File: config.mk
export PLATFORM = asap7
export DESIGN_NAME = alu_issue_ctrl_flat
export DESIGN_NICKNAME = d
export VERILOG_FILES = /design/src/rtl/alu_issue_ctrl_pkg.sv /design/src/rtl/alu_issue_ctrl_if.sv /design/src/rtl/alu.sv /design/src/rtl/alu_issue_ctrl_alu_ctl_decode.sv /design/src/rtl/alu_issue_ctrl.sv /design/src/flat_wrapper.sv
export SDC_FILE = /design/constraint.sdc
export NUM_CORES = 1
export LEC_CHECK = 0
export BUFFER_PORTS_ARGS = -buffer_cell BUFx2_ASAP7_75t_R
export CORE_ASPECT_RATIO = 1.75
export CORE_MARGIN = 1.5
export CORE_UTILIZATION = 50
export CORNER = TC
export DETAILED_ROUTE_END_ITERATION = 6
export PLACE_DENSITY = 0.7
export SLEW_MARGIN = 5
export SYNTH_ARGS = -nofsm -noshare
export SYNTH_HDL_FRONTEND = slang
export SYNTH_SLANG_ARGS = --single-unit
export TNS_END_PERCENT = 10
File: constraint.sdc
# times in ps, capacitances in fF
create_clock -name clk -period 1840 [get_ports clk]
set_input_delay 0 -clock clk [delete_from_list [all_inputs] [get_ports clk]]
set_output_delay 0 -clock clk [all_outputs]
set_load 0.5 [all_outputs]
File: src/rtl/alu_issue_ctrl_pkg.sv
// alu_issue_ctrl_pkg: shared widths, ALU ctl codes, ALUOp and funct3 encodings
package alu_issue_ctrl_pkg;
  localparam int DEF_WORDSIZE = 32;
  localparam logic [3:0] CTL_AND = 4'b0000;
  localparam logic [3:0] CTL_OR  = 4'b0001;
  localparam logic [3:0] CTL_ADD = 4'b0010;
  localparam logic [3:0] CTL_SUB = 4'b0110;
  typedef enum logic [1:0] {
    ALUOP_MEM = 2'b00,
    ALUOP_BR  = 2'b01,
    ALUOP_R   = 2'b10,
    ALUOP_RSV = 2'b11
  } aluop_e;
  localparam logic [2:0] F3_ADDSUB = 3'b000;
  localparam logic [2:0] F3_OR     = 3'b110;
  localparam logic [2:0] F3_AND    = 3'b111;
endpackage

File: src/rtl/alu_issue_ctrl_if.sv
// alu_issue_ctrl_if: request/response handshake bundle between sequencer (master) and issue ctrl (slave)
// req_*: operands + opcode fields with valid/ready; rsp_*: result/zero/illegal with valid/ready; busy: activity flag
interface alu_issue_ctrl_if #(parameter int WORDSIZE = alu_issue_ctrl_pkg::DEF_WORDSIZE);
  logic                req_valid;
  logic                req_ready;
  logic [WORDSIZE-1:0] req_a;
  logic [WORDSIZE-1:0] req_b;
  logic [1:0]          req_aluop;
  logic [2:0]          req_funct3;
  logic                req_funct7b5;
  logic                rsp_valid;
  logic                rsp_ready;
  logic [WORDSIZE-1:0] rsp_result;
  logic                rsp_zero;
  logic                rsp_illegal;
  logic                busy;
  modport master (
    output req_valid, req_a, req_b, req_aluop, req_funct3, req_funct7b5, rsp_ready,
    input  req_ready, rsp_valid, rsp_result, rsp_zero, rsp_illegal, busy
  );
  modport slave (
    input  req_valid, req_a, req_b, req_aluop, req_funct3, req_funct7b5, rsp_ready,
    output req_ready, rsp_valid, rsp_result, rsp_zero, rsp_illegal, busy
  );
endinterface

File: src/rtl/alu.sv
// alu: combinational AND/OR/ADD/SUB selected by ctl, with zero flag
// in1/in2: operands; ctl: 4-bit op code; result: wrapped result; zero: result==0
module alu
  import alu_issue_ctrl_pkg::*;
#(
  parameter int WORDSIZE = DEF_WORDSIZE
) (
  input  logic [WORDSIZE-1:0] in1,
  input  logic [WORDSIZE-1:0] in2,
  input  logic [3:0]          ctl,
  output logic [WORDSIZE-1:0] result,
  output logic                zero
);
  always_comb begin
    result = ctl == CTL_AND ? in1 & in2 :
             ctl == CTL_OR  ? in1 | in2 :
             ctl == CTL_ADD ? in1 + in2 :
             ctl == CTL_SUB ? in1 - in2 : '0;
    zero   = result == '0;
  end
endmodule

File: src/rtl/alu_issue_ctrl_alu_ctl_decode.sv
// alu_ctl_decode: maps ALUOp/funct3/funct7[5] to ALU ctl code and illegal flag
// aluop_i/funct3_i/funct7b5_i: instruction fields; ctl_o: ALU ctl; illegal_o: no legal mapping
module alu_ctl_decode
  import alu_issue_ctrl_pkg::*;
(
  input  logic [1:0] aluop_i,
  input  logic [2:0] funct3_i,
  input  logic       funct7b5_i,
  output logic [3:0] ctl_o,
  output logic       illegal_o
);
  logic r_ok;
  always_comb begin
    r_ok      = funct3_i == F3_ADDSUB || funct3_i == F3_AND || funct3_i == F3_OR;
    illegal_o = aluop_i == ALUOP_RSV || (aluop_i == ALUOP_R && !r_ok);
    ctl_o     = illegal_o               ? CTL_ADD :
                aluop_i == ALUOP_MEM    ? CTL_ADD :
                aluop_i == ALUOP_BR     ? CTL_SUB :
                funct3_i == F3_AND      ? CTL_AND :
                funct3_i == F3_OR       ? CTL_OR  :
                funct7b5_i              ? CTL_SUB : CTL_ADD;
  end
endmodule

File: src/rtl/alu_issue_ctrl.sv
// alu_issue_ctrl: request FIFO + ctl decode + shared alu + registered valid/ready response
// clk: rising-edge clock; rst_n: synchronous active-low reset; bus: slave side of alu_issue_ctrl_if
module alu_issue_ctrl
  import alu_issue_ctrl_pkg::*;
#(
  parameter int WORDSIZE   = DEF_WORDSIZE,
  parameter int FIFO_DEPTH = 4
) (
  input logic            clk,
  input logic            rst_n,
  alu_issue_ctrl_if.slave bus
);
  localparam int PW = $clog2(FIFO_DEPTH);
  logic [WORDSIZE-1:0] a_q  [FIFO_DEPTH];
  logic [WORDSIZE-1:0] b_q  [FIFO_DEPTH];
  logic [1:0]          op_q [FIFO_DEPTH];
  logic [2:0]          f3_q [FIFO_DEPTH];
  logic                b5_q [FIFO_DEPTH];
  logic [PW-1:0]       wr_ptr_q, wr_ptr_d, rd_ptr_q, rd_ptr_d;
  logic [PW:0]         count_q, count_d;
  logic                rsp_valid_q, rsp_valid_d, rsp_zero_q, rsp_zero_d, rsp_illegal_q, rsp_illegal_d;
  logic [WORDSIZE-1:0] rsp_result_q, rsp_result_d, alu_res;
  logic                req_ready, head, push, pop, ill, alu_zero;
  logic [3:0]          ctl;
  alu_ctl_decode u_dec (
    .aluop_i    (op_q[rd_ptr_q]),
    .funct3_i   (f3_q[rd_ptr_q]),
    .funct7b5_i (b5_q[rd_ptr_q]),
    .ctl_o      (ctl),
    .illegal_o  (ill)
  );
  alu #(.WORDSIZE(WORDSIZE)) u_alu (
    .in1    (a_q[rd_ptr_q]),
    .in2    (b_q[rd_ptr_q]),
    .ctl    (ctl),
    .result (alu_res),
    .zero   (alu_zero)
  );
  // ready comes from the registered count only, so a full FIFO never admits a push even while popping
  always_comb begin
    req_ready     = count_q != (PW+1)'(FIFO_DEPTH);
    head          = count_q != '0;
    push          = bus.req_valid && req_ready;
    pop           = head && (!rsp_valid_q || bus.rsp_ready);
    wr_ptr_d      = push ? wr_ptr_q + 1'b1 : wr_ptr_q;
    rd_ptr_d      = pop ? rd_ptr_q + 1'b1 : rd_ptr_q;
    count_d       = count_q + (PW+1)'(push) - (PW+1)'(pop);
    rsp_valid_d   = pop || (rsp_valid_q && !bus.rsp_ready);
    rsp_result_d  = pop ? (ill ? '0 : alu_res) : rsp_result_q;
    rsp_zero_d    = pop ? (ill || alu_zero) : rsp_zero_q;
    rsp_illegal_d = pop ? ill : rsp_illegal_q;
  end
  always_ff @(posedge clk) begin
    if (push) begin
      a_q[wr_ptr_q]  <= bus.req_a;
      b_q[wr_ptr_q]  <= bus.req_b;
      op_q[wr_ptr_q] <= bus.req_aluop;
      f3_q[wr_ptr_q] <= bus.req_funct3;
      b5_q[wr_ptr_q] <= bus.req_funct7b5;
    end
  end
  always_ff @(posedge clk) begin
    if (!rst_n) begin
      wr_ptr_q      <= '0;
      rd_ptr_q      <= '0;
      count_q       <= '0;
      rsp_valid_q   <= 1'b0;
      rsp_result_q  <= '0;
      rsp_zero_q    <= 1'b0;
      rsp_illegal_q <= 1'b0;
    end else begin
      wr_ptr_q      <= wr_ptr_d;
      rd_ptr_q      <= rd_ptr_d;
      count_q       <= count_d;
      rsp_valid_q   <= rsp_valid_d;
      rsp_result_q  <= rsp_result_d;
      rsp_zero_q    <= rsp_zero_d;
      rsp_illegal_q <= rsp_illegal_d;
    end
  end
  assign bus.req_ready   = req_ready;
  assign bus.rsp_valid   = rsp_valid_q;
  assign bus.rsp_result  = rsp_result_q;
  assign bus.rsp_zero    = rsp_zero_q;
  assign bus.rsp_illegal = rsp_illegal_q;
  assign bus.busy        = head || rsp_valid_q;
endmodule

File: src/flat_wrapper.sv
// flat-port wrapper written by rule: the top's interface ports become plain ports
module alu_issue_ctrl_flat import alu_issue_ctrl_pkg::*;
#(
  parameter int WORDSIZE   = DEF_WORDSIZE,
  parameter int FIFO_DEPTH = 4
)
  (clk, rst_n, bus_req_valid, bus_req_a, bus_req_b, bus_req_aluop, bus_req_funct3, bus_req_funct7b5, bus_rsp_ready, bus_req_ready, bus_rsp_valid, bus_rsp_result, bus_rsp_zero, bus_rsp_illegal, bus_busy);
  alu_issue_ctrl_if #(.WORDSIZE(WORDSIZE)) bus_i ();
  input logic clk;
  input logic rst_n;
  input wire logic [$bits(bus_i.req_valid)-1:0] bus_req_valid;
  input wire logic [$bits(bus_i.req_a)-1:0] bus_req_a;
  input wire logic [$bits(bus_i.req_b)-1:0] bus_req_b;
  input wire logic [$bits(bus_i.req_aluop)-1:0] bus_req_aluop;
  input wire logic [$bits(bus_i.req_funct3)-1:0] bus_req_funct3;
  input wire logic [$bits(bus_i.req_funct7b5)-1:0] bus_req_funct7b5;
  input wire logic [$bits(bus_i.rsp_ready)-1:0] bus_rsp_ready;
  output wire logic [$bits(bus_i.req_ready)-1:0] bus_req_ready;
  output wire logic [$bits(bus_i.rsp_valid)-1:0] bus_rsp_valid;
  output wire logic [$bits(bus_i.rsp_result)-1:0] bus_rsp_result;
  output wire logic [$bits(bus_i.rsp_zero)-1:0] bus_rsp_zero;
  output wire logic [$bits(bus_i.rsp_illegal)-1:0] bus_rsp_illegal;
  output wire logic [$bits(bus_i.busy)-1:0] bus_busy;
  assign bus_i.req_valid = bus_req_valid;
  assign bus_i.req_a = bus_req_a;
  assign bus_i.req_b = bus_req_b;
  assign bus_i.req_aluop = bus_req_aluop;
  assign bus_i.req_funct3 = bus_req_funct3;
  assign bus_i.req_funct7b5 = bus_req_funct7b5;
  assign bus_i.rsp_ready = bus_rsp_ready;
  assign bus_req_ready = bus_i.req_ready;
  assign bus_rsp_valid = bus_i.rsp_valid;
  assign bus_rsp_result = bus_i.rsp_result;
  assign bus_rsp_zero = bus_i.rsp_zero;
  assign bus_rsp_illegal = bus_i.rsp_illegal;
  assign bus_busy = bus_i.busy;
  alu_issue_ctrl #(.WORDSIZE(WORDSIZE), .FIFO_DEPTH(FIFO_DEPTH)) u_core (.clk(clk), .rst_n(rst_n), .bus(bus_i));
endmodule
==> results by group, run 1 <==
Status
  • Status: complete, but fails checks
  • Violated checks: max-slew violations

Worst setup path
  • Worst EP required: 1916 ps
  • CP Capture Type: flop
  • CP Max Fanout: 80
  • Worst EP arrival: 1141 ps
  • Crit Path Category: flop to flop
  • CP Launch Type: flop

Finish
  • Seq. cell area: 94.5 um2
  • Multi-input logic area: 217 um2
  • N_diodes: 0
  • Share of cells above drive strength 1: 0.440
  • Fillers: 3391
  • Fin cells: 3106
  • Fin nets: 2922
  • Layout area overhead: 12.5%

Yosys
  • Yosys warns: 1
  • Avg Inst Size Synth: 0.134 um2
  • Synth Flop Type: DFFHQNx1
  • Register bit total from synthesis: 324
  • Yosys cell types: 51
  • Async SR Flop Fraction: 0
  • Post-synthesis instance total: 2456
  • Cell taking the most area after synthesis: DFFHQNx1
  • Mapped Area: 330 um2
  • Top cell type's share of synthesized area: 0.287
  • Most frequent cell after synthesis: AO21x1
  • Mapped Nets: 2533
  • Post-synth top cells: 343 x AO21x1, 324 x DFFHQNx1, 314 x NOR2x1
  • Most area-consuming cells after synthesis: DFFHQNx1 29%, AO21x1 9.1%, AO211x2 8.5%
  • Post-synthesis sequential area ratio: 0.287

Floorplan
  • Core ar.: 654 um2
  • I/O pin total: 111
  • Die X-Extent: 22.4 um
  • Die Ht: 37.0 um
  • Initial Util: 0.504
  • Die ar.: 828 um2
  • Row cnt: 125

Place
  • Port bufs: 110
  • Placer Congestion: 0.675
  • DP Wirelength: 5740 um
  • Placed Cells: 2660

Clock network
  • CTS Buf Count: 18
  • Clock Latency Late Sink: 93 ps
  • H-tree Lvls: 1
  • Gates resized, CTS repair: 0
  • Reg clk slew, reported paths: 18 ps
  • Root buf cell: BUFx8
  • Clock Sinks: 324
  • CTS tree: built
  • Clock Path Buffers: 3

Timing
  • Final setup fails: 0
  • Fmax: 939 MHz
  • Minimum clock period: 1065 ps
  • Final period util: 0.579
  • Slew Limit Headroom: -0.174
  • Final hold viol count: 0
  • RSZ-0062 raised after global routing: false
  • Max Clock Skew: 10.8 ps
  • Least-Margin Pin Slew: 376 ps
  • TNS Setup: 0 ps
  • Slew Limit Fails: 48

Global route
  • First-pass GRT wire length: 12000 um
  • GRT Util Overall: 0.111
  • Number of global-route vias before repair: 22738
  • Largest net degree at the start of global routing: 141
  • Congestion Overflow GR: 0

Route
  • M4 wire length: 625 um
  • Initial DRC Count: 432
  • Drt first pass iters: 4
  • WL/cell: 2.54 um
  • Total Wirelength: 7900 um
  • Via density: 7.87
  • M2 Wirelength: 2760 um
  • Routed vias: 24449
  • M3 wire length: 4230 um
  • DRC: 0
  • Number of routed nets with antenna violations: 0

Worst hold path
  • Hold Crit Class: input pin to flop

Flow run
  • Number of max-cap violations: 0
worst max-delay path, cell delays in order (launching register included):
cell and delay [ps]:
DFFHQNx3 68, BUFx3 48, BUFx3 85, INVx8 61
BUFx24 47, BUFx3 106, AO211x2 61, AO221x1 42
NAND2x1 48, OR3x1 48, OA211x2 38, OR5x1 64
NAND2x1 22, AND4x1 39, AND4x1 32, AND5x1 41
AND5x1 41, OA21x2 22
flip-flops by register name, summed over array words and instances, names as in the netlist, 2 cells and up, named ones only:
signal / flops
u_core.bus.rsp_result: 32
u_core.op_q: 8
u_core.f3_q: 12
u_core.b_q: 128
u_core.rd_ptr_q: 2
u_core.a_q: 128
u_core.count_q: 3
u_core.wr_ptr_q: 2
u_core.b5_q: 4
cell families (layout without fill, tap and decap cells):
group	Yosys count	in the layout	share of synthesized area
simple gates	830	830	0.227
compound gates	927	927	0.373
fa+ha+maj	77	77	0.0313
xor+xnor	55	55	0.0269
flops	324	324	0.287
buf+inv	243	643	0.0548
per-stage QoR:
stage / hold WS [ps] / utilization / area [um2] / worst slack, ps
2_1_floorplan: 8.21 / - / 330 / 1223
3_3_place_gp: 29.4 / 0.507 / 332 / 802
3_5_place_dp: 29.5 / 0.508 / 332 / 782
4_1_cts: 0.0241 / 0.565 / 370 / 784
5_1_grt: 0.0138 / 0.567 / 371 / 779
6_report: 4.15 / 0.567 / 371 / 775
cell usage in the layout (no fill, tap or decap), drive strengths merged, types with 69 or more instances in the layout:
cell	instances
AO21	343
AOI21	69
MAJ	74
NOR2	314
AO211	120
NAND2	119
AND2	225
DFFHQN	324
BUF	565
INV	77
final timing paths:
| check | from | slack (ps) | to | depth (start not counted) |
|---|---|---|---|---|
| hold reg to reg | u_core.a_q[1][26] | 66 | u_core.a_q[1][26] | 2 |
| hold / removal | bus_req_a[20] | 4 | u_core.a_q[1][20] | 6 |
| setup reg to reg | flop | 775 | u_core.bus.rsp_zero | 17 |
| setup / recovery | flop | 775 | u_core.bus.rsp_zero | 17 |
layer usage:
| layer | share of wire | GRT usage | vias up |
|---|---|---|---|
| M6 | 0 | 0 | 0 |
| M7 | 0 | 0 | - |
| M4 | 0.079 | 0.0164 | 185 |
| M5 | 0.036 | 0.0284 | 4 |
| M1 | - | - | 9615 |
| M2 | 0.35 | 0.231 | 13433 |
| M3 | 0.53 | 0.255 | 1212 |
layout make-up:
type	instances	share of cell area
tap	250	0.0197
sequential	324	0.255
clock inverter	6	0.00212
timing repair buffer	540	0.111
inverter	72	0.00893
multi-input combinational	1889	0.585
clock buffer	25	0.0183
what timing repair did:
action                    in CTS  in global routing
setup buffers                  0                  0
hold buffers                 413                  0
hold endpoints to repair     315                  0
Power of run 1 is left out: the tool's default activity adds up to more than one toggle a clock period on the data nets, which glitch-free logic cannot reach.
==> run 2: changes to the inputs <==
Settings changed: ABC_AREA from default to 1.
Clock period 1840 ps to 1000 ps, I/O delays scaled along.
==> run 2 against run 1 <==
  * First-iteration DRC count is 6.3% lower
  * Critical endpoint unchanged
  * Flip-flop and latch count unchanged
  * The flow now finishes without violations
  * Die area decreased by 1.7%
  * Design area is 1.9% lower
  * Critical path depth rose by 4
  * Hold slack is essentially flat
  * Wire length fell by 7.1%
  * Synthesized cell count increased by 12%
  * Sequential share of layout area grew 0.49 points
  * Utilization hardly changed
  * Fmax rose by 47%
==> results by group, run 2 <==
Status
  • Status: finished clean

Floorplan
  • Die X-Extent: 22.2 um
  • Initial Util: 0.503
  • I/O pin total: 111
  • Row cnt: 124
  • Die Ht: 36.6 um
  • Core ar.: 642 um2
  • Die ar.: 814 um2

Route
  • DRC: 0
  • WL/cell: 2.14 um
  • Via density: 6.96
  • Total Wirelength: 7340 um
  • Routed vias: 23851
  • Number of routed nets with antenna violations: 0
  • Drt first pass iters: 4
  • Initial DRC Count: 405

Worst setup path
  • Worst EP arrival: 800 ps
  • Worst path slowest cell: DFFHQNx3
  • CP Max Fanout: 52
  • Crit Path Category: flop to flop
  • CP Launch Type: flop
  • Most frequent cell on the critical path: NOR2x1
  • CP Capture Type: flop
  • Worst path max stage delay: 86 ps
  • Worst EP required: 1075 ps
  • Worst path cell trace: BUFx3 > OAI21x1 > NOR2x1 > AOI21x1 > INVx2 > AOI21x1 > OAI21x1 > NOR2x2 > INVx3 > NOR2x1 > NOR2x1 > NAND2x1 > NOR2x1 > NAND2x1 > NOR2x1 > NAND2x1 > NOR2x1 > NAND3x1 > NOR2x1 > NAND2x1 > AOI21x1

Clock network
  • Root buf cell: BUFx8
  • Clock Latency Late Sink: 91 ps
  • H-tree Lvls: 1
  • Postcts setup bufs: 0
  • Reg clk slew, reported paths: 19 ps
  • Gates resized, CTS repair: 0
  • CTS tree: built
  • Clock Path Buffers: 3
  • Clock Sinks: 324
  • Hold_buf cts: 399
  • CTS Buf Count: 18

Finish
  • Layout area overhead: 12.5%
  • Fin nets: 3247
  • N_diodes: 0
  • Fin cells: 3429
  • Fillers: 3514
  • Share of cells above drive strength 1: 0.256
  • Most frequent cells in the layout: 681 x NOR2x1, 511 x BUFx2, 381 x AO21x1, 322 x DFFHQNx1, 246 x INVx1
  • Most common cell after layout, fill and taps aside: NOR2x1

Global route
  • GRT Util Overall: 0.108
  • Largest net degree at the start of global routing: 141
  • First-pass GRT wire length: 11400 um
  • Congestion Overflow GR: 0
  • Number of global-route vias before repair: 22535

Yosys
  • Register bit total from synthesis: 324
  • Post-synthesis sequential area ratio: 0.292
  • Async SR Flop Fraction: 0
  • Yosys warns: 1
  • Avg Inst Size Synth: 0.117 um2
  • Most area-consuming cells after synthesis: DFFHQNx1 29%, NOR2x1 18%, AO21x1 10%
  • Post-synthesis instance total: 2753
  • Synth Flop Type: DFFHQNx1
  • Top cell type's share of synthesized area: 0.292
  • Most frequent cell after synthesis: NOR2x1
  • Mapped Area: 323 um2
  • Post-synth top cells: 681 x NOR2x1, 381 x AO21x1, 324 x DFFHQNx1
  • Cell taking the most area after synthesis: DFFHQNx1
  • Yosys cell types: 37
  • Mapped Nets: 2830

Timing
  • Max Clock Skew: 10.3 ps
  • Slew Limit Fails: 0
  • Minimum clock period: 725 ps
  • Least-Margin Pin Slew: 291 ps
  • Final hold viol count: 0
  • Final period util: 0.725
  • Slew Limit Headroom: 0.0895
  • Final setup fails: 0
  • TNS Setup: 0 ps
  • RSZ-0062 raised after global routing: false
  • Fmax: 1380 MHz

Place
  • Placer Congestion: 0.631
  • Placed Cells: 2999
  • Port bufs: 110
  • DP Wirelength: 5460 um

Worst hold path
  • Hold Crit Class: input pin to flop

Flow run
  • Number of max-cap violations: 0
-- run 2: path summary, 6_finish.rpt --
check,startpoint,end,slack (ps),cells after the start
setup / recovery,flop,u_core.bus.rsp_zero,275,21
hold / removal,bus_req_b[19],u_core.b_q[0][19],4,6
setup reg to reg,flop,u_core.bus.rsp_zero,275,21
hold reg to reg,u_core.b_q[3][24],u_core.b_q[3][24],66,2
-- run 2: cell families (layout without fill, tap and decap cells) --
logic type | after synthesis | after routing | share of synthesized area
and+or+nand+nor | 1114 | 1114 | 0.317
DFF | 324 | 324 | 0.292
xor gates and xnor gates | 48 | 48 | 0.0239
AOI/OAI and AO/OA | 871 | 871 | 0.285
buffers and inverters | 390 | 818 | 0.0786
adders and majority gates | 6 | 6 | 0.00311
-- run 2: through the flow --
step	cell area, um2	util	setup slack [ps]	hold slack [ps]
after CTS	364	0.567	256	0.0916
after floorplan	323	-	455	5.38
final	364	0.567	275	4.11
after global routing	364	0.567	235	0.200
after detailed placement	327	0.509	271	29.7
after global placement	327	0.509	276	29.4
-- run 2: critical path, delay by kind of cell (launching register included) --
kind,cells,cell delay (ps)
AOI/OAI and AO/OA,5,163
buffers and inverters,3,191
and+or+nand+nor,13,254
DFF,1,86
-- run 2: area by class of cell --
class                           count  area, um2  share of cell area
Multi-Input combinational cell   2039        203               0.559
Clock buffer                       23       6.44              0.0177
Sequential cell                   324       94.5               0.260
Tap cell                          248       7.23              0.0199
Timing Repair Buffer              528       39.0               0.107
Inverter                          259       11.7              0.0322
Clock inverter                      8       1.49             0.00409
-- run 2: routing by layer --
layer  track usage  wire length, um  up-vias  share of wire
M1               -                -     9723              -
M2           0.231             2650    13004           0.36
M3           0.246             3970      998           0.54
M4          0.0124              466      126          0.063
M5          0.0270              261        0          0.036
M6               0                0        0              0
M7               0                0        -              0
Power of run 2 is left out for the same reason.
==> run 3: changes to the inputs <==
Settings changed: ABC_AREA 1 to 0.
Clock period 1000 ps to 680 ps, I/O delays scaled along.
==> run 3 against run 2 <==
  * Sequential share of layout area is 1.1 points lower
  * Count of clock-buffer cells in the layout is 2 higher
  * Hold slack better by 2.0 ps
  * Flip-flop and latch count stayed put
==> results by group, run 3 (synthesized netlist as in run 1, its figures left out) <==
Worst setup path
  • Critical path buffers and inverters: 4
  • Worst path cell trace: BUFx6f > INVx8 > BUFx6f > BUFx6f > AOI211x1 > AO221x1 > AO22x1 > OR2x2 > OR4x1 > AND4x1 > OA211x2 > AOI21x1 > AND4x1 > AND5x1 > AND5x1 > OA21x2
  • R2R depth: 16
  • CP Launch Type: flop
  • CP Capture Type: flop
  • Worst path slowest cell: DFFHQNx3
  • Most frequent cell on the critical path: BUFx6f
  • Worst path max stage delay: 83 ps
  • Worst EP required: 754 ps
  • CP Max Fanout: 34
  • Delay-heaviest family, CP: simple AND/OR/NAND/NOR gates
  • Worst EP arrival: 736 ps
  • R2r endpoint: u_core.bus.rsp_zero
  • Crit Path Category: flop to flop
  • Reg2reg setup slack: 18 ps
  • CP Depth: 16
  • Crit path to: u_core.bus.rsp_zero

Clock network
  • H-tree Lvls: 1
  • Root buf cell: BUFx8
  • CTS Buf Count: 18
  • Clock Sinks: 324
  • Reg clk slew, reported paths: 19 ps
  • CTS tree: built
  • Clock Path Buffers: 3
  • Clock Latency Late Sink: 93 ps

Finish
  • Layout area overhead: 15.2%
  • Most frequent cells in the layout: 534 x BUFx2, 343 x AO21x1, 322 x DFFHQNx1, 314 x NOR2x1, 221 x AND2x2
  • Fin cells: 3195
  • Fin nets: 3010
  • Share of cells above drive strength 1: 0.457
  • Cell area after layout: 380 um2
  • Most common cell after layout, fill and taps aside: BUFx2
  • Fillers: 3347
  • N_diodes: 0

Floorplan
  • Core ar.: 654 um2
  • Row cnt: 125
  • Die Ht: 37.0 um
  • I/O pin total: 111
  • Die X-Extent: 22.4 um
  • Initial Util: 0.504
  • Die ar.: 828 um2

Timing
  • RSZ-0062 raised after global routing: false
  • Max Clock Skew: 11.9 ps
  • Final setup fails: 0
  • Final period util: 0.974
  • Least-Margin Pin Slew: 303 ps
  • Final hold viol count: 0
  • Minimum clock period: 662 ps
  • TNS Setup: 0 ps
  • Fmax: 1510 MHz
  • Slew Limit Fails: 0
  • Slew Limit Headroom: 0.0529

Place
  • DP Wirelength: 6020 um
  • Placed Area: 340 um2
  • Port bufs: 110
  • Placer Congestion: 0.654
  • Placed Cells: 2738

Global route
  • Congestion Overflow GR: 0
  • Largest net degree at the start of global routing: 120
  • Number of global-route vias before repair: 23196
  • First-pass GRT wire length: 12200 um
  • GRT Util Overall: 0.113

Route
  • Via density: 7.78
  • Routed vias: 24853
  • Total Wirelength: 7980 um
  • Initial DRC Count: 520
  • Number of routed nets with antenna violations: 0
  • DRC: 0
  • WL/cell: 2.50 um
  • Drt first pass iters: 4

Status
  • Status: finished clean

Flow run
  • Number of max-cap violations: 0

Worst hold path
  • Hold path start: bus_req_b[21]
  • Hold Crit Class: input pin to flop
[run 3: changes by cell type in the layout (fill, tap and decap cells not counted), sizes merged, moves of 35 or more]
cell	previous run	this run
OA21	18	67
AO211	0	120
AO21	381	343
OA211	14	49
NOR2	713	314
MAJ	3	74
AO221	0	48
AOI21	176	69
NAND2	211	119
OAI21	233	32
INV	264	77
AND2	97	225
AOI211	11	68
BUF	551	653
[run 3: area by class of cell]
cell class                      instances  area (um2)  share of cell area
Clock buffer                           25        6.31              0.0166
Clock inverter                          7        1.25             0.00330
Inverter                               72        3.31             0.00872
Multi-Input combinational cell       1889         217               0.572
Sequential cell                       324        94.5               0.249
Tap cell                              250        7.29              0.0192
Timing Repair Buffer                  628        49.7               0.131
[run 3: how the worst min path moves through the flow]
stage | endpoint | cells after the start
finish | u_core.b_q[0][21] | 6
global route | u_core.b_q[2][21] | 6
CTS | u_core.b_q[0][21] | 6
detailed placement | u_core.a_q[2][2] | 2
global placement | u_core.a_q[1][2] | 2
floorplan | u_core.a_q[1][27] | 1
[run 3: worst reg2reg max path, stage delays in order, from the launching register on]
cell	delay, ps
DFFHQNx3	83
BUFx6f	31
INVx8	17
BUFx6f	35
BUFx6f	42
AOI211x1	47
AO221x1	52
AO22x1	47
OR2x2	34
OR4x1	40
AND4x1	24
OA211x2	39
AOI21x1	17
AND4x1	31
AND5x1	41
AND5x1	42
OA21x2	22
[run 3: metal layers]
metal	wire length, um	share of wire	up-vias	GRT usage
M7	0	0	-	0
M6	0	0	0	0
M5	342	0.043	0	0.0334
M4	613	0.077	171	0.0186
M3	4190	0.52	1209	0.254
M2	2840	0.36	13681	0.235
M1	-	-	9792	-
[run 3: repair_timing]
item	in CTS	in global routing
setup endpoints to repair	0	1
endpoints found under the hold margin	315	0
gates resized for setup	0	2
hold buffers	421	0
setup buffers	0	2
[run 3: per-stage QoR]
stage | hold slack, ps | setup WS, ps | utilization
after CTS | 0.982 | 24.4 | 0.578
after detailed placement | 29.9 | 27.1 | 0.520
after floorplan | 8.21 | 62.8 | -
after global routing | 3.19 | 6.54 | 0.580
final | 6.08 | 17.7 | 0.580
after global placement | 29.4 | 31.2 | 0.520
Power of run 3 is left out for the same reason.
